===== src/rtl/bcd_counter_7seg.sv =====
// Multi-digit BCD up/down counter with prescaled ticks, parallel load and a
// registered active-low seven-segment driver with optional leading-zero blanking.
module bcd_counter_7seg #(
  parameter int DIGITS   = 6,
  parameter int TICK_DIV = 50_000_000
) (
  input  logic                  clk,
  input  logic                  rst,
  input  logic                  en,
  input  logic                  up,
  input  logic                  load,
  input  logic [4*DIGITS-1:0]   load_val,
  input  logic                  blank_lz,
  output logic [4*DIGITS-1:0]   bcd,
  output logic [8*DIGITS-1:0]   hex,
  output logic                  carry,
  output logic                  load_err
);

  localparam int PW = (TICK_DIV > 1) ? $clog2(TICK_DIV) : 1;
  localparam logic [PW-1:0] PMAX = PW'(TICK_DIV - 1);

  logic [PW-1:0]       presc_q, presc_d;
  logic [4*DIGITS-1:0] bcd_q, bcd_d;
  logic [8*DIGITS-1:0] hex_q, hex_d;
  logic                carry_q, carry_d;
  logic                load_err_q, load_err_d;
  logic                tick;
  logic                prop;
  logic [3:0]          nib;
  logic                zrun;
  logic [3:0]          hnib;

  function automatic logic [7:0] seg7(input logic [3:0] d);
    case (d)
      4'd0:    seg7 = 8'hC0;
      4'd1:    seg7 = 8'hF9;
      4'd2:    seg7 = 8'hA4;
      4'd3:    seg7 = 8'hB0;
      4'd4:    seg7 = 8'h99;
      4'd5:    seg7 = 8'h92;
      4'd6:    seg7 = 8'h82;
      4'd7:    seg7 = 8'hF8;
      4'd8:    seg7 = 8'h80;
      4'd9:    seg7 = 8'h90;
      default: seg7 = 8'hFF;
    endcase
  endfunction

  always_comb begin
    tick       = en && (presc_q == PMAX);
    presc_d    = presc_q;
    bcd_d      = bcd_q;
    carry_d    = 1'b0;
    load_err_d = load_err_q;
    prop       = 1'b0;
    nib        = 4'd0;
    if (load) begin
      presc_d = '0;
      for (int i = 0; i < DIGITS; i++) begin
        nib = load_val[4*i +: 4];
        if (nib > 4'd9) begin
          bcd_d[4*i +: 4] = 4'd0;
          load_err_d      = 1'b1;
        end else begin
          bcd_d[4*i +: 4] = nib;
        end
      end
    end else begin
      if (en) presc_d = tick ? '0 : presc_q + 1'b1;
      if (tick) begin
        // prop carries the increment/borrow upward; still set after the top digit means wrap
        prop = 1'b1;
        for (int i = 0; i < DIGITS; i++) begin
          nib = bcd_q[4*i +: 4];
          if (prop) begin
            if (up) begin
              if (nib == 4'd9) bcd_d[4*i +: 4] = 4'd0;
              else begin
                bcd_d[4*i +: 4] = nib + 4'd1;
                prop            = 1'b0;
              end
            end else begin
              if (nib == 4'd0) bcd_d[4*i +: 4] = 4'd9;
              else begin
                bcd_d[4*i +: 4] = nib - 4'd1;
                prop            = 1'b0;
              end
            end
          end
        end
        carry_d = prop;
      end
    end
  end

  // Scan from the top digit down so zrun tracks "this and all higher digits are zero"
  always_comb begin
    hex_d = '1;
    zrun  = 1'b1;
    hnib  = 4'd0;
    for (int i = DIGITS - 1; i >= 0; i--) begin
      hnib = bcd_q[4*i +: 4];
      zrun = zrun && (hnib == 4'd0);
      if (blank_lz && (i != 0) && zrun) hex_d[8*i +: 8] = 8'hFF;
      else                              hex_d[8*i +: 8] = seg7(hnib);
    end
  end

  always_ff @(posedge clk or posedge rst) begin
    if (rst) begin
      presc_q    <= '0;
      bcd_q      <= '0;
      hex_q      <= '1;
      carry_q    <= 1'b0;
      load_err_q <= 1'b0;
    end else begin
      presc_q    <= presc_d;
      bcd_q      <= bcd_d;
      hex_q      <= hex_d;
      carry_q    <= carry_d;
      load_err_q <= load_err_d;
    end
  end

  assign bcd      = bcd_q;
  assign hex      = hex_q;
  assign carry    = carry_q;
  assign load_err = load_err_q;

endmodule


===== config.mk =====
export PLATFORM = ihp-sg13g2
export DESIGN_NAME = bcd_counter_7seg
export DESIGN_NICKNAME = d
export VERILOG_FILES = /design/src/rtl/bcd_counter_7seg.sv
export SDC_FILE = /design/constraint.sdc
export NUM_CORES = 1
export LEC_CHECK = 0
export ABC_AREA = 1
export BUFFER_PORTS_ARGS = -buffer_cell sg13g2_buf_2
export CAP_MARGIN = 20
export CORE_ASPECT_RATIO = 0.75
export CORE_UTILIZATION = 50
export CTS_BUF_LIST = sg13g2_buf_4
export CTS_CLUSTER_DIAMETER = 30
export DETAILED_ROUTE_END_ITERATION = 16
export GPL_ROUTABILITY_DRIVEN = 0
export PLACE_DENSITY = 0.84
export SLEW_MARGIN = 10
export SYNTH_ARGS = -nofsm -noshare
export SYNTH_HDL_FRONTEND = slang
export SYNTH_SLANG_ARGS = --single-unit

===== constraint.sdc =====
create_clock -name clk -period 4.1 [get_ports clk]
set_input_delay 0.82 -clock clk [delete_from_list [all_inputs] [get_ports clk]]
set_output_delay 0.82 -clock clk [all_outputs]
set_load 0.03 [all_outputs]

==> out/qor.yml, run 1 <==
status: "finished with violations"
violations: "fanout limit"
path_clk_slew_ps: 50
finalHoldViolCount: 0
hold_path.class: "reg -> reg"
synthTopCellsByArea: "dfrbpq_1 (48%), inv_1 (8.1%), nor2_1 (7.5%)"
gr-usage-metal2_pct: 19.8
rows: 31
vias: 4967
whs_ps: 296
critical_path_arrival_ps: 2110
grt_util_metal4_pct: 0
combPwrFrac_pct: 23.1
drc: 0
fp.dieH_um: 155
tns_ps: 0
tightest_slew_ps: 300
slew_headroom_pct: 88.1
synth_cells: 722
initialDrtViolationCount: 276
die_w_um: 195
wirelength_um: 18600
final_cell_mix: "inv_1 (145), nor2_1 (99), buf_2 (97)"
cp_max_fo: 8
fp.coreArea_sq_um: 18700
grt_start_max_net_pins: 17
grt_pass1_vias: 5001
synth-xor-area-share_pct: 0.910
cts_tree: "built"
wl_per_cell_um: 21.9
cts_setup_buffers: 0
cts.root.buffer_cell: "buf_4"
drv_fanout: 1
finalMaxSlewViolations: 0
n_antenna_cell: 0
worst_ir_drop_vdd_uv: 3770
synth_mux_area_share_pct: 0.190
use_metal3_pct: 14.7
via_per_inst: 5.85
drtAntennaViolNets: 0
grt.overflow.total: 0
p_int_mw: 1.73
nets: 879
p_seq_share_pct: 61.9
crit_type: "in -> reg"
final_area_sq_um: 10800
mostFrequentLayoutCell: "inv_1"
area_delta_synth_final_pct: 12.5
cts.path.max_buffers: 2
cp_slowest_cell: "nor3_1"
yosysWarnings: 2
fin_crit_ps: 1930
cts.htree.levels: 4
grt_pass1_wl_um: 30100
max_freq_mhz: 519
drtPass1Iterations: 4
clk_latency_ps: 300
synth_area_sq_um: 9570
ys_seq_area_share_pct: 48.1
swShare_pct: 26.1
drive_above_1_share_pct: 14.6
placed_area_sq_um: 10500
switchingPower_mw: 0.611
die-area_sq_um: 30100
synth_simple_gate_area_share_pct: 25.1
avgSynthCellArea_sq_um: 13.3
cts_made_buffers: 17
setup_viol: 0
cts_resized: 0
slowest_delay_ps: 220
start_kind: "input port"
fin_crit_sh_pct: 47.0
leakagePower_nw: 540
yosysTopAreaCellShare_pct: 48.1
yosysTopAreaCell: "dfrbpq_1"
synth_cell_types: 30
path_cells: "buf_2 -> inv_1 -> nor3_1 -> nand2_1 -> nor2_1 -> nand2_1 -> nor3_1 -> nand4_1 -> nand2_2 -> nand2_1 -> nand2_1 -> nand2_1"
cts.sinks: 94
drv_cap: 0
pwr-share-clk_pct: 15.0
endpoint_kind: "flip-flop"
rsz0062_at_grt: "false"
boundaryPins: 104
top_usage_layer: "Metal2"
postCtsHoldBufs: 0
io_buffers: 97
synth_seq_cells: 94
worstPathRequired_ps: 4280
synth_compound_area_share_pct: 14.9
synth_comb_area_leader: "simple AND/OR/NAND/NOR gates"
fin_skew_ps: 6.72
initial_utilization_pct: 51.2
grt_usage_pct: 8.46
power_density_nw_per_um2: 218
cpMostUsedCell: "nand2_1"
dp_hpwl_um: 14900
antenna_found_initial: 0
tap_cells: 0
-- stage by stage --
step                power [mW]  setup slack [ps]  instances  util, %
detailed placement        2.01              1860        830     56.3
global placement          2.00              1970        830     56.3
floorplan                 1.83              1450        727        -
finish                    2.34              2170        849     57.6
CTS                       2.36              2200        849     57.6
global route              2.45              2040        849     57.6
-- cell type report --
class                   count  area, sq um
tie cells                   6         43.5
inverters                 144          786
clock inverters             2         10.9
flip-flops and latches     94         4600
fillers                  1050         7910
repair buffers            132         1130
clock buffers              17          247
multi-input cells         454         3940
-- power groups by stage --
stage	sequential (mW)	combinational (mW)	clock, mW
after global routing	1.46	0.599	0.395
after CTS	1.45	0.547	0.361
final	1.45	0.542	0.351
after global placement	1.47	0.539	0
after detailed placement	1.47	0.544	0
after floorplan	1.48	0.345	0
-- critical path: cells and delay by family --
family,cells,cell delay [ps]
buffers and inverters,2,200
AND/OR/NAND/NOR,10,1090
-- flip-flops by register name, summed over array words and instances (netlist names) --
| register | flops |
|---|---|
| carry | 1 |
| hex | 42 |
| presc_q | 26 |
| bcd | 24 |
| load_err | 1 |
-- cell usage after synthesis (all sizes together) --
master	count
a21o	3
a21oi	68
a221oi	3
a22oi	6
and2	4
and3	1
buf	29
dfrbpq	94
inv	144
mux2	1
nand2	88
nand2b	7
nand3	24
nand3b	6
nand4	4
nor2	101
nor2b	7
nor3	46
nor4	5
o21ai	73
or2	1
tiehi	1
xnor2	6
-- cells by family (layout without fill, tap and decap cells) --
family	count (synthesis)	count (layout)
buf+inv	173	295
flops	94	94
xor+xnor	6	6
mux	1	1
simple gates	294	294
compound gates	153	153
other cells	1	6
-- per-layer routing --
metal | wire, um | part of all wire, %
Metal2 | 8850 | 48
Metal3 | 9050 | 49
Metal4 | 669 | 3.6
Metal5 | 0 | 0
-- path summary, 6_finish.rpt --
kind,start,endpoint,slack (ps),cells after the start
worst max-delay path,en,bcd[22],2170,12
worst min-delay path,presc_q[23],presc_q[23],300,2
worst max register to register,presc_q[0],presc_q[23],2260,9
worst min register to register,presc_q[23],presc_q[23],300,2
max in group asynchronous,rst,hex[6],2360,6
min in group asynchronous,rst,bcd[22],810,2
Power figures use the tool's default switching activity.
==> inputs of run 2 (changes only) <==
- ABC_AREA: 1 -> 0
- PLACE_DENSITY: 0.84 -> 0.85
- clock period: 4.1 -> 1.7 ns (I/O delays scaled with it)
==> run 2 against run 1 <==
- the run still ends with fanout limit unresolved
- sequential share of layout area is 5.2 points lower
- total power is 120% higher
- routed wire length is 21% higher
- synthesized cell count is 8.2% higher
- global-route usage is 0.52 points higher
- cell area is 14% higher
==> out/qor.yml, run 2 <==
yosysTopAreaCellShare_pct: 42.3
multiInputGateArea_sq_um: 5310
clk_latency_ps: 300
initial_utilization_pct: 51.4
grt_util_metal4_pct: 0
rows: 33
gr-usage-metal2_pct: 20.7
tightest_slew_ps: 338
ys_seq_area_share_pct: 42.3
io_buffers: 97
area_delta_synth_final_pct: 12.6
final_cell_mix: "o21ai_1 (102), buf_2 (101), buf_1 (98)"
use_metal3_pct: 15.7
cp_max_fo: 4
drtAntennaViolNets: 0
crit_type: "reg -> reg"
avgSynthCellArea_sq_um: 13.9
power_density_nw_per_um2: 418
cts.path.max_buffers: 2
pre_cts_slack_ps: -15.4
reg2reg_slack_ps: 90
whs_ps: 212
tap_cells: 0
fp.dieH_um: 163
cts_tree: "built"
nets: 964
max_freq_mhz: 620
fin_crit_sh_pct: 94.8
synth_cells: 781
n_antenna_cell: 0
start_kind: "flip-flop"
cts.root.buffer_cell: "buf_4"
setup_viol: 0
fp.coreArea_sq_um: 21200
yosysWarnings: 2
cts.sinks: 94
totalPowerFinal_mw: 5.13
drive_above_1_share_pct: 13.5
grt_usage_pct: 8.98
violations: "fanout limit"
top_usage_layer: "Metal2"
cts_made_buffers: 17
finalHoldViolCount: 0
synth_common_cells: "o21ai_1 (102), dfrbpq_1 (94), inv_1 (74), nor2_1 (73), a21oi_1 (64)"
largest_reg_flops: 42
antenna_found_initial: 0
status: "finished with violations"
postCtsHoldBufs: 0
final_cell_count_no_fill: 934
drv_cap: 0
synth_seq_cells: 94
endpoint_kind: "flip-flop"
die-area_sq_um: 33400
fin_skew_ps: 11.6
grt_pass1_wl_um: 35800
die_w_um: 205
path_clk_slew_ps: 50
grt_pass1_vias: 5856
postLayoutCoreUtil_pct: 57.8
yosysTopAreaCell: "dfrbpq_1"
yosysMostFrequentCell: "o21ai_1"
cts.htree.levels: 4
mostFrequentLayoutCell: "o21ai_1"
drtPass1Iterations: 4
grt.overflow.total: 0
drv_fanout: 1
synth_cell_types: 33
placed_area_sq_um: 12000
via_per_inst: 6.28
drc: 0
boundaryPins: 104
fill_cells: 1234
critical_path_arrival_ps: 1790
fin_crit_ps: 1610
worst_ir_drop_vdd_uv: 5450
wl_metal3_um: 10900
wl_per_cell_um: 24.0
tns_ps: 0
initialDrtViolationCount: 417
synthFlopType: "dfrbpq_1"
metal4WireLength_um: 638
synth_area_sq_um: 10900
leakagePower_nw: 600
slew_headroom_pct: 86.5
worstPathRequired_ps: 1880
layout_setup_ws_ps: 87.9
final_area_sq_um: 12300
grt_start_max_net_pins: 17
vias: 5866
rsz0062_at_grt: "true"
detail_route.wirelength.metal2_um: 10800
hold_path.class: "in -> reg"
finalMaxSlewViolations: 0
wirelength_um: 22400
register_area_sq_um: 4600
synthTopCellsByArea: "dfrbpq_1 (42%), o21ai_1 (8.5%), a21oi_1 (5.3%)"
placedCellCount: 909
dp_hpwl_um: 17700
run 2: cell count changes after synthesis, sizes merged, moves of 17 or more:
cell / change
o21ai: +29
nor2: -27
buf: +42
nand2: -28
xor2: +17
nor3: -22
inv: -70
run 2: logic make-up after synthesis:
kind of cell | synth area share [%]
buf+inv | 8.90
xor+xnor | 4.27
compound gates | 18.9
flops | 42.3
mux | 1.83
simple gates | 23.7
other cells | 0.0667
run 2: final timing paths:
| path | startpoint | to | cells after the start |
|---|---|---|---|
| min in group asynchronous | rst | bcd[23] | 2 |
| min reg2reg | load_err | load_err | 1 |
| min | load_val[16] | bcd[16] | 3 |
| max reg2reg | presc_q[19] | bcd[22] | 7 |
| max in group asynchronous | rst | bcd[14] | 4 |
| max | presc_q[19] | bcd[22] | 7 |
run 2: area by class of cell:
class	count	area share, %
multi-input cells	541	43.3
flip-flops and latches	94	37.6
repair buffers	200	13.4
inverters	74	3.30
clock buffers	17	2.01
tie cells	6	0.355
clock inverters	2	0.0888
run 2: power breakdown:
| part | internal, mW | total (mW) | switching, mW |
|---|---|---|---|
| sequential | 3.19 | 3.26 | 0.0658 |
| clock | 0.369 | 0.849 | 0.480 |
| combinational | 0.349 | 1.02 | 0.672 |
run 2: layer usage:
| layer | share of wire, % | vias to the layer above |
|---|---|---|
| Metal1 | - | 3031 |
| Metal2 | 48 | 2681 |
| Metal3 | 49 | 152 |
| Metal4 | 2.9 | 2 |
| Metal5 | 0.040 | - |
run 2: what timing repair did:
item | 4_1_cts | 5_1_grt
endpoints found under the setup margin | 0 | 8
setup buffers | 0 | 6
resized for setup | 0 | 2
run 2: critical path: stages (launching register included):
cell and delay (ps):
dfrbpq_1 220, nor2b_1 150, nand4_1 270, nor4_2 250
and4_2 260, buf_1 150, a21o_1 140, o21ai_1 50
